### src/rtl/rv_burst_fifo_pkg.sv
// Shared defaults and helpers for the ready/valid burst FIFO.
package rv_burst_fifo_pkg;

    localparam int DEFAULT_DATA_WIDTH = 8;
    localparam int DEFAULT_DEPTH      = 4;

    // Pointer width is address width plus one wrap bit, so that full and
    // empty remain distinguishable when the pointers are equal modulo DEPTH.
    function automatic int ptr_width(input int depth);
        int addr_w;
        addr_w = 0;
        for (int i = 0; i < 31; i++) begin
            if ((32'd1 << i) < depth) begin
                addr_w = i + 1;
            end
        end
        return addr_w + 1;
    endfunction

endpackage

### src/rtl/rv_burst_fifo_ptr_counter.sv
// Wrapping pointer counter used for both the write and the read side.
// The counter is PTR_W bits wide, so it naturally wraps modulo 2*DEPTH.
module fifo_ptr_counter #(
    parameter int PTR_W = 3
) (
    input  logic             clk_i,
    input  logic             rst_ni,
    input  logic             inc_i,
    output logic [PTR_W-1:0] ptr_o
);

    logic [PTR_W-1:0] ptr_q;
    logic [PTR_W-1:0] ptr_d;

    // Advance by one on each accepted transfer.
    always_comb begin
        ptr_d = ptr_q;
        if (inc_i) begin
            ptr_d = ptr_q + PTR_W'(1);
        end
    end

    // Pointer register, cleared immediately by reset.
    always_ff @(posedge clk_i or negedge rst_ni) begin
        if (!rst_ni) begin
            ptr_q <= '0;
        end else begin
            ptr_q <= ptr_d;
        end
    end

    assign ptr_o = ptr_q;

endmodule

### src/rtl/rv_burst_fifo.sv
// Ready/valid FIFO between an upstream producer and the downstream Pacer.
// Both handshake outputs depend only on the registered pointers, so there is
// no combinational path across the FIFO in either direction.
module rv_burst_fifo
    import rv_burst_fifo_pkg::*;
#(
    parameter int DATA_WIDTH = DEFAULT_DATA_WIDTH,
    parameter int DEPTH      = DEFAULT_DEPTH
) (
    input  logic                    clock_port,
    input  logic                    reset_port,
    input  logic [DATA_WIDTH-1:0]   input_port_data,
    input  logic                    input_port_valid,
    output logic                    input_port_ready,
    output logic [DATA_WIDTH-1:0]   output_port_data,
    output logic                    output_port_valid,
    input  logic                    output_port_ready,
    output logic [$clog2(DEPTH):0]  level
);

    localparam int PTR_W  = ptr_width(DEPTH);
    localparam int ADDR_W = PTR_W - 1;

    logic [PTR_W-1:0]      wr_ptr;
    logic [PTR_W-1:0]      rd_ptr;
    logic [PTR_W-1:0]      level_w;
    logic                  push;
    logic                  pop;
    logic [DATA_WIDTH-1:0] mem_q [DEPTH];

    // Occupancy is the pointer difference; the extra bit resolves full vs empty.
    always_comb begin
        level_w           = wr_ptr - rd_ptr;
        input_port_ready  = (level_w != PTR_W'(DEPTH));
        output_port_valid = (level_w != '0);
        push              = input_port_valid  & input_port_ready;
        pop               = output_port_valid & output_port_ready;
    end

    assign level            = level_w;
    assign output_port_data = mem_q[rd_ptr[ADDR_W-1:0]];

    fifo_ptr_counter #(.PTR_W(PTR_W)) u_wr_ptr (
        .clk_i  (clock_port),
        .rst_ni (reset_port),
        .inc_i  (push),
        .ptr_o  (wr_ptr)
    );

    fifo_ptr_counter #(.PTR_W(PTR_W)) u_rd_ptr (
        .clk_i  (clock_port),
        .rst_ni (reset_port),
        .inc_i  (pop),
        .ptr_o  (rd_ptr)
    );

    // Storage entries: each one loads only when a push targets it; no reset.
    for (genvar gi = 0; gi < DEPTH; gi++) begin : g_mem
        always_ff @(posedge clock_port) begin
            if (push && (wr_ptr[ADDR_W-1:0] == ADDR_W'(gi))) begin
                mem_q[gi] <= input_port_data;
            end
        end
    end

endmodule

### config.mk
export PLATFORM = asap7
export DESIGN_NAME = rv_burst_fifo
export DESIGN_NICKNAME = d
export VERILOG_FILES = /design/src/rtl/rv_burst_fifo_pkg.sv /design/src/rtl/rv_burst_fifo_ptr_counter.sv /design/src/rtl/rv_burst_fifo.sv
export SDC_FILE = /design/constraint.sdc
export NUM_CORES = 1
export LEC_CHECK = 0
export BUFFER_PORTS_ARGS = -buffer_cell BUFx4_ASAP7_75t_R
export CAP_MARGIN = 20
export CORE_MARGIN = 1
export CORE_UTILIZATION = 42
export CORNER = TC
export DETAILED_ROUTE_END_ITERATION = 8
export GPL_TIMING_DRIVEN = 0
export PLACE_DENSITY_LB_ADDON = 0.12
export SLEW_MARGIN = 25
export SYNTH_ARGS = -nofsm -noshare
export SYNTH_HDL_FRONTEND = slang
export SYNTH_SLANG_ARGS = --single-unit
### constraint.sdc
# times in ps, capacitances in fF
create_clock -name clock_port -period 340 [get_ports clock_port]
set_input_delay 17 -clock clock_port [delete_from_list [all_inputs] [get_ports clock_port]]
set_output_delay 17 -clock clock_port [all_outputs]
set_load 0.5 [all_outputs]
# Word-level counts from Yosys, hierarchy flattened
# Memory sizes are Yosys's and may differ from the RTL's.
# Index checks and enable logic that the tools add are counted.
# word_totals
reg_bits,6
ramBits,32
inputBits,12
out_inout_bits,13
elab_cells,38
n_memories,1
# memory_table
memory,depth,word_bits,rd,rd_ports_with_merged_regs,wr,line,rtl
mem_q,4,8,1,0,1,rv_burst_fifo.sv:29,logic [DATA_WIDTH-1:0] mem_q [DEPTH];
# op_classes
add_sub_neg,3
eq_ne,4
muxes,17
bitwise,2
reduce_logical,9
# op_table
operator,n
8-bit two-way mux,3
8-bit OR reduction,3
1-bit two-way mux,11
3-bit by 1-bit adder with 3-bit output (second input constant),2
2-bit two-way mux,3
2-bit equality test (second input constant),2
1-bit logical AND,4
3-bit inequality test (second input constant),1
3-bit nonzero test,1
3-bit subtractor,1
1-bit bitwise AND,2
2-bit by 1-bit equality test with 1-bit output (second input constant),1
2-bit zero test,1

# Logic depth before layout (Yosys ltp)
# Gate-level depths: netlist of the first run.
# depth
depth_word,10
ltp_mapped,10
mapped_depth_nobuf,8

# Cells and area by module
# A second synthesis of the first run with hierarchy kept.
# hier_totals
hier_cells,230
hier_area_um2,29.204
# modules_own_cells
module,instances,cells_per_inst,area_each_um2,seq_area_each_um2
rv_burst_fifo,1,206,25.150,9.331
fifo_ptr_counter,2,12,2.027,1.137

# Worst setup path after synthesis of the first run
# No wires, ideal clock.
# synth_path
path_type,flip-flop to flip-flop
start,register u_rd_ptr.ptr_q[0] (netlist: u_rd_ptr.ptr_o[0])
end,register u_wr_ptr.ptr_q[1] (netlist: u_wr_ptr.ptr_o[1])
setup_ps,28.3
arrival_time_ps,335.4
required_ps,311.7
setup_slack_ps,-23.7
stages_incl_launch_ff,10
n_path_buf,3
period_less_slack_ps,363.7
path_cell_list,DFFASRHQNx1 -> BUFx2 -> INVx1 -> BUFx2 -> NAND2x1 -> FAx1 -> NAND2x1 -> BUFx3 -> OA211x2 -> XNOR2x1
# synth_via
elab_chain_len,3
# synth_rtl
element,line,rtl
start: declaration,rv_burst_fifo_ptr_counter.sv:12,logic [PTR_W-1:0] ptr_q;
start signal: assignment,rv_burst_fifo_ptr_counter.sv:28,ptr_q <= ptr_d;
3-bit subtractor,rv_burst_fifo.sv:33,level_w = wr_ptr - rd_ptr;
3-bit inequality test,rv_burst_fifo.sv:34,input_port_ready = (level_w != PTR_W'(DEPTH));
1-bit bitwise AND,rv_burst_fifo.sv:36,push = input_port_valid & input_port_ready;
end signal: assignment,rv_burst_fifo_ptr_counter.sv:28,
end: declaration,rv_burst_fifo_ptr_counter.sv:12,
# Every way passes these cells.
# A chain may end at the register's enable or synchronous reset.

# Worst setup path in the final report of the first run
# layout_path
start,register u_rd_ptr.ptr_q[0] (netlist: u_rd_ptr.ptr_o[0])
end,output port output_port_valid
# layout_via
elab_chain_len,2
# layout_rtl
element,line,rtl
3-bit subtractor,rv_burst_fifo.sv:33,
3-bit nonzero test,rv_burst_fifo.sv:35,output_port_valid = (level_w != '0);
end: declaration,rv_burst_fifo.sv:16,"output logic output_port_valid,"
# Every way passes these cells.

==> impl_metrics.tcl, run 1 <==
set metrics [dict create \
    status "complete, no violations" \
    vias 2176 \
    antenna_cells 0 \
    cts_buffers 5 \
    ys_types 23 \
    ys_seq_elements 38 \
    final_cells 339 \
    gp_congestion 0.565 \
    criticalPathCategory "flip-flop to output port" \
    syn_area_per_cell_sq_um 0.126 \
    clock-sinks 38 \
    fin_area_sq_um 35.4 \
    cts_tree "built" \
    grt_max_degree 14 \
    dp_cells 316 \
    syn_inst 227 \
    final_max_slew_viol_count 0 \
    syn2layout_area_growth_pct 23.5 \
    critical_path_arrival_ps 316 \
    grt_pass1_vias 1927 \
    rows 30 \
    fin_crit_sh 0.980 \
    die_y_um 10.3 \
    routed_wl_um 629 \
    max_cap_viol_count 0 \
    ant_nets 0 \
    gr-total-overflow 0 \
    cp_slowest_stage_delay_ps 71 \
    m4_length_um 54 \
    r2r_start "u_rd_ptr.ptr_o[0]" \
    wl_m3_um 296 \
    clk_pin_slew_ps 38 \
    drt_pass1_iterations 3 \
    yosysWarningCount 1 \
    end_kind "output port" \
    drcViolationCount 0 \
    wl_per_cell_um 1.86 \
    fin_skew_ps 4.69 \
    coreArea_sq_um 66.5 \
    final_common_cell "OA211x2" \
    crit_slowest_cell "DFFASRHQNx1" \
    synth_area_sq_um 28.7 \
    cts_root_buffer "BUFx2" \
    m2_length_um 263 \
    worst_slew_pin_slew_ps 69.6 \
    dieArea_sq_um 105 \
    die_width_um 10.3 \
    final_cell_mix "42 x OA211x2, 39 x AO21x1, 36 x INVx1" \
    ys.flop_type "DFFHQNx1" \
    path_cells "BUFx6f, INVx5, NAND2x2, FAx1, XNOR2x1, XOR2x2, BUFx6f, NAND2x2, BUFx6f" \
    initial_core_util 0.431 \
    startpoint_type "flip-flop" \
    io_pins 25 \
    ctsLongestPathBuffers 2 \
    drt-vias-per-instance 6.42 \
    grt_pass1_wl_um 963 \
    max_freq_mhz 3000 \
    clock_latency_ps 55 \
    slew_headroom 0.782 \
    seq_area_frac_synth 0.405 \
    io_buffers 24 \
    crit_start "u_rd_ptr.ptr_o[0]" \
    dpl_cell_area_sq_um 33.2 \
    worstPathMaxFanout 4 \
    rsz0062_at_grt "true" \
    finalHoldViolations 0 \
    setup_violations 0 \
    layout_min_cycle_time_ps 333 \
    drtIter0Drc 65 \
    drive_above_1_share 0.441 \
    grt_usage 0.0770 \
    final.fill_count 381 \
    final_nets 291 \
    tns_ps 0 \
    path_common_cell "BUFx6f" \
    required_ps 323 \
    async_reset_ff_frac 0.158 \
    post-dp-hpwl_um 417 \
    cts_max_level 2 \
    min_path_type "input port to async pin" \
]
==> per-stage QoR <==
step	worst slack (ps)	hold slack [ps]	utilization
after floorplan	-5.92	-4.16	-
after global placement	-50.0	17.3	0.500
after detailed placement	-50.7	17.4	0.500
after CTS	-7.26	0.0721	0.533
after global routing	-3.91	0.162	0.532
final	6.64	1.06	0.532
==> registers in the layout (all words and copies together) (netlist names) <==
signal	count
mem_q	32
u_wr_ptr.ptr_o	3
u_rd_ptr.ptr_o	3
==> cells in the mapped netlist (3+ instances only) <==
| cell type | count | area [sq um] |
|---|---|---|
| OAI21x1 | 4 | 0.467 |
| AND3x1 | 5 | 0.437 |
| NAND2x1 | 13 | 1.14 |
| AO21x2 | 10 | 1.02 |
| NOR2x1 | 8 | 0.700 |
| BUFx2 | 10 | 0.729 |
| INVx1 | 38 | 1.66 |
| AO21x1 | 39 | 3.41 |
| DFFASRHQNx1 | 6 | 2.27 |
| OR3x1 | 3 | 0.262 |
| DFFHQNx1 | 32 | 9.33 |
| XNOR2x1 | 4 | 0.700 |
| OA211x2 | 42 | 4.90 |
==> cell families (layout without fill, tap and decap cells) <==
| logic type | after synthesis | after routing | synth area share |
|---|---|---|---|
| AO/OA/AOI/OAI | 96 | 96 | 0.346 |
| XOR/XNOR | 8 | 8 | 0.0473 |
| adder cells (fa/ha/maj) | 1 | 1 | 0.00712 |
| buffers and inverters | 53 | 100 | 0.102 |
| flip-flops | 38 | 38 | 0.405 |
| other | 1 | 6 | 0.00153 |
| AND/OR/NAND/NOR | 30 | 30 | 0.0916 |
==> per-layer routing <==
| metal | vias to the layer above | part of all wire | track usage |
|---|---|---|---|
| M1 | 859 | - | - |
| M2 | 1174 | 0.42 | 0.191 |
| M3 | 123 | 0.47 | 0.143 |
| M4 | 20 | 0.086 | 0.0243 |
| M5 | 0 | 0.022 | 0.0182 |
| M6 | 0 | 0 | 0 |
| M7 | - | 0 | 0 |
==> area by class of cell <==
cell class / instances / area (sq um) / share of cell area
clock inverters: 3 / 0.248 / 0.00700
clock buffers: 5 / 0.365 / 0.0103
plain buffers: 12 / 1.06 / 0.0301
tie cells: 6 / 0.262 / 0.00742
flip-flops and latches: 38 / 11.6 / 0.328
repair buffers: 41 / 4.10 / 0.116
well taps: 60 / 1.75 / 0.0494
multi-input cells: 135 / 14.2 / 0.401
inverters: 39 / 1.79 / 0.0507
==> critical path: cells and delay by family, from the launching register on <==
| family | cells | cell delay [ps] |
|---|---|---|
| buf+inv | 4 | 73 |
| fa+ha+maj | 1 | 29 |
| simple gates | 2 | 19 |
| flops | 1 | 71 |
| xor+xnor | 2 | 68 |
==> what timing repair did <==
| action | in CTS | in global routing |
|---|---|---|
| endpoints found under the setup margin | 42 | 39 |
| hold buffers | 5 | 0 |
| hold endpoints to repair | 8 | 0 |
| pin swaps | 29 | 3 |
| setup buffers | 10 | 2 |
| gates resized for setup | 11 | 3 |
==> final timing paths <==
path	to	slack [ps]	depth (start not counted)
min in group clock_port	u_rd_ptr.ptr_o[1]	13	4
min reg2reg	mem_q[0][5]	63	2
min	u_wr_ptr.ptr_o[1]	1	4
max reg2reg	mem_q[1][6]	12	10
max in group asynchronous	u_rd_ptr.ptr_o[1]	321	4
max	output_port_valid	7	9
Power of run 1 is left out: the tool's default activity adds up to more than one toggle a clock period on the data nets, which glitch-free logic cannot reach.
==> run 2: changes to the inputs <==
- CAP_MARGIN: 20 -> default
- REMOVE_ABC_BUFFERS: default -> 1
==> run 2 against run 1 <==
  * Final cell count shrank 0.29%
  * Register-to-register slack gained 3 ps
  * Critical path depth shrank 1
  * Highest routed layer unchanged
  * Flip-flop and latch count is the same
  * First-iteration DRC count shrank 6.2%
  * Sequential share of layout area shrank 0.15 points
  * Clock skew shrank 1.6 ps
  * Maximum frequency grew 1.7%
  * Die area is the same
  * Non-clock buffer count shrank 3
  * Final area grew 0.45%
  * Setup slack gained 5.6 ps
==> impl_metrics.tcl, run 2 (synthesis gave the netlist of run 1 again) <==
set metrics [dict create \
    cts_buffers 5 \
    largest_reg_flops 32 \
    layout_min_cycle_time_ps 328 \
    cts_root_buffer "BUFx2" \
    critical_path_arrival_ps 311 \
    top_register "mem_q" \
    finalHoldViolations 0 \
    drt-vias-per-instance 6.36 \
    r2r_start "u_rd_ptr.ptr_o[1]" \
    final_common_cell "OA211x2" \
    coreArea_sq_um 66.5 \
    clock-sinks 38 \
    gp_congestion 0.501 \
    vias 2150 \
    final_util 0.535 \
    worstPathMaxFanout 4 \
    io_pins 25 \
    hp-start "input_port_valid" \
    drive_above_1_share 0.428 \
    final_max_slew_viol_count 0 \
    hold_ws_ps 5.14 \
    io_buffers 24 \
    tns_ps 0 \
    worstRegToRegCells 9 \
    slew_headroom 0.605 \
    end_kind "output port" \
    required_ps 323 \
    syn2layout_area_growth_pct 24.1 \
    antenna_cells 0 \
    max_cap_viol_count 0 \
    cts_tree "built" \
    routed_wl_um 587 \
    cts_max_level 2 \
    die_y_um 10.3 \
    initial_core_util 0.431 \
    ctsLongestPathBuffers 2 \
    criticalPathCategory "flip-flop to output port" \
    min_path_cells 3 \
    r2r_slack_ps 16 \
    final_nets 290 \
    multi_input_area_sq_um 14.5 \
    fin_skew_ps 3.04 \
    regArea_sq_um 11.6 \
    clk_pin_slew_ps 32 \
    clock_latency_ps 52 \
    drcViolationCount 0 \
    holdPathEnd "u_wr_ptr.ptr_o[1]" \
    rsz0062_at_grt "false" \
    gr-total-overflow 0 \
    grt_usage 0.0722 \
    fin_crit_sh 0.964 \
    setup_violations 0 \
    ant_nets 0 \
    reg2reg_to "u_wr_ptr.ptr_o[2]" \
    status "complete, no violations" \
    grt_pass1_wl_um 921 \
    rows 30 \
    die_width_um 10.3 \
    wl_per_cell_um 1.74 \
    max_freq_mhz 3050 \
    final_cell_mix "42 x OA211x2, 39 x AO21x1, 36 x INVx1" \
    crit_start "u_rd_ptr.ptr_o[0]" \
    post-dp-hpwl_um 368 \
    drtIter0Drc 61 \
    dieArea_sq_um 105 \
    min_path_type "input port to flip-flop" \
    grt_pass1_vias 1977 \
    drt_pass1_iterations 2 \
    final.fill_count 381 \
    grt_max_degree 21 \
    startpoint_type "flip-flop" \
    worst_slew_pin_slew_ps 126 \
]
==> run 2: changes by cell type in the layout (fill, tap and decap cells not counted), moves of 2 or more <==
cell,previous run,this run
INVx5,2,0
BUFx2,17,11
XOR2x1,1,3
BUFx6f,3,7
==> run 2: cell type report <==
cell class                      instances  area share
Inverter                               39      0.0496
Multi-Input combinational cell        137       0.408
Clock inverter                          1     0.00205
Tie cell                                6     0.00738
Clock buffer                            7      0.0144
Timing Repair Buffer                   50       0.143
Sequential cell                        38       0.326
Tap cell                               60      0.0492
==> run 2: what timing repair did <==
action | CTS | global route
setup buffers | 11 | 5
gates cloned | 2 | 0
pin swaps | 5 | 4
hold buffers | 3 | 1
endpoints found under the setup margin | 50 | 2
hold endpoints to repair | 6 | 1
gates resized for setup | 3 | 2
==> run 2: per-stage QoR <==
step	cells	area [sq um]	worst slack [ps]
after floorplan	218	27.7	-172
after global placement	302	31.9	-265
after detailed placement	308	32.7	-138
after CTS	332	35.0	1.36
after global routing	338	35.5	1.14
final	338	35.5	12.2
==> run 2: worst max-delay path, stage by stage, from the launching register on <==
cell	delay, ps
DFFASRHQNx1	74
INVx3	15
NAND2x2	13
FAx1	24
XNOR2x1	39
XOR2x2	51
INVx2	13
NAND2x1	13
BUFx4f	18
==> run 2: routing by layer <==
layer / global-route usage / part of all wire / routed length (um) / vias up
M7: 0 / 0 / 0 / -
M6: 0 / 0 / 0 / 0
M5: 0.0228 / 0.032 / 19 / 0
M4: 0.0215 / 0.083 / 49 / 21
M3: 0.138 / 0.48 / 283 / 109
M2: 0.171 / 0.40 / 234 / 1163
M1: - / - / - / 857
==> run 2: worst max-delay path by stage <==
| stage | end | slack (ps) | cells after the start |
|---|---|---|---|
| 6_report | input_port_ready | 12 | 8 |
| 5_1_grt | input_port_ready | 1 | 8 |
| 4_1_cts | input_port_ready | 1 | 7 |
| 3_5_place_dp | u_wr_ptr.ptr_o[2] | -138 | 7 |
| 3_3_place_gp | u_wr_ptr.ptr_o[2] | -265 | 4 |
| 2_1_floorplan | u_wr_ptr.ptr_o[1] | -172 | 4 |
Power of run 2 is left out for the same reason.
==> run 3: changes to the inputs <==
- CORE_ASPECT_RATIO: default -> 0.6
==> run 3 against run 2 <==
  * First-iteration DRC count is 15% higher
  * Sequential share of layout area is 0.12 points higher
  * Worst hold slack worse by 0.88 ps
  * Maximum frequency is 2.9% lower
  * Flip-flop and latch count stayed put
  * Final cell count is 4.1% lower
  * Final area is 0.37% lower
  * Largest cell class unchanged
  * Critical endpoint unchanged
==> impl_metrics.tcl, run 3 (synthesis gave the netlist of run 1 again) <==
set metrics [dict create \
    status "complete, no violations" \
    worstPathMaxFanout 4 \
    die_y_um 8.40 \
    critical_path_arrival_ps 321 \
    fin_area_sq_um 35.4 \
    drtIter0Drc 70 \
    routed_wl_um 638 \
    clk_pin_slew_ps 37 \
    drive_above_1_share 0.428 \
    end_kind "output port" \
    post-dp-hpwl_um 379 \
    die_width_um 12.7 \
    worst-path-buf-inv 3 \
    hold_ws_ps 4.26 \
    path_cells "INVx3, NAND2x2, FAx1, XNOR2x1, XOR2x2, INVx2, NAND2x1, BUFx4f" \
    top_register "mem_q" \
    ctsLongestPathBuffers 2 \
    syn2layout_area_growth_pct 23.6 \
    io_buffers 24 \
    drcViolationCount 0 \
    required_ps 323 \
    rsz0062_at_grt "true" \
    io_pins 25 \
    final_max_slew_viol_count 0 \
    worst_slew_pin_slew_ps 74.8 \
    min_path_type "input port to flip-flop" \
    dpl_worst_slack_ps -165 \
    antenna_cells 0 \
    setup_violations 0 \
    fin_skew_ps 5.49 \
    crit_slowest_cell "DFFASRHQNx1" \
    slew_headroom 0.766 \
    grt_usage 0.0761 \
    grt_pass1_wl_um 987 \
    dpl_cell_area_sq_um 32.2 \
    cts_tree "built" \
    startpoint_type "flip-flop" \
    fin_crit_sh 0.993 \
    cts_root_buffer "BUFx2" \
    cp_slowest_stage_delay_ps 79 \
    cts_max_level 2 \
    finalHoldViolations 0 \
    drt-vias-per-instance 6.91 \
    grt_max_degree 21 \
    drt_pass1_iterations 4 \
    wl_per_cell_um 1.97 \
    final_nets 290 \
    final_util 0.539 \
    grt_pass1_vias 1962 \
    final_cell_mix "42 x OA211x2, 39 x AO21x1, 37 x INVx1" \
    largest_reg_flops 32 \
    criticalPathCategory "flip-flop to output port" \
    coreArea_sq_um 65.7 \
    gr-total-overflow 0 \
    initial_core_util 0.436 \
    ant_nets 0 \
    worst_slack_ps 2.37 \
    cpLargestDelayFamily "XOR/XNOR gates" \
    final_common_cell "OA211x2" \
    vias 2239 \
    max_cap_viol_count 0 \
    rows 23 \
    clock_latency_ps 54 \
    layout_min_cycle_time_ps 338 \
    gp_congestion 0.501 \
    max_freq_mhz 2960 \
    dieArea_sq_um 106 \
    cts_buffers 5 \
    clock-sinks 38 \
]
==> run 3: cell types whose count changed in the layout (fill, tap and decap cells not counted), sizes merged <==
cell  previous run  this run
INV             40        39
BUF             57        58
==> run 3: what timing repair did <==
action,in CTS,in global routing
setup buffers,14,4
gates cloned,2,0
resized for setup,4,6
hold buffers,4,0
setup endpoints to repair,50,32
endpoints found under the hold margin,7,0
pin swaps,7,9
==> run 3: final cells by class <==
type	count	area, sq um
fill	390	30.3
multi-input combinational	137	14.5
sequential	38	11.6
timing repair buffer	50	5.34
inverter	39	1.75
tap	46	1.34
clock buffer	8	0.583
tie	6	0.262
==> run 3: final timing paths <==
path | startpoint | to | slack (ps) | depth (start not counted)
worst max-delay path | u_rd_ptr.ptr_o[0] | input_port_ready | 2 | 8
max in group asynchronous | reset_port | u_wr_ptr.ptr_o[2] | 316 | 4
min in group asynchronous | reset_port | u_rd_ptr.ptr_o[0] | 5 | 4
worst min-delay path | input_port_valid | u_wr_ptr.ptr_o[1] | 4 | 3
worst min register to register | mem_q[0][4] | mem_q[0][4] | 64 | 2
worst max register to register | u_rd_ptr.ptr_o[0] | u_wr_ptr.ptr_o[2] | 9 | 9
==> run 3: metrics by stage <==
stage / setup TNS [ps] / cells
floorplan: -6052 / 218
global placement: -9610 / 288
detailed placement: -5848 / 293
CTS: -1.80 / 320
global route: -18.5 / 324
finish: 0 / 324
==> run 3: tightest hold or removal path, cell delays in order <==
cell and delay, ps:
BUFx4 22, OA211x2 26, XNOR2x1 10
==> run 3: metal layers <==
layer / routed length [um] / track usage
M2: 285 / 0.193
M4: 53 / 0.0239
M5: 16 / 0.0192
M3: 282 / 0.135
M7: 0 / 0
M6: 0 / 0
Power of run 3 is left out for the same reason.
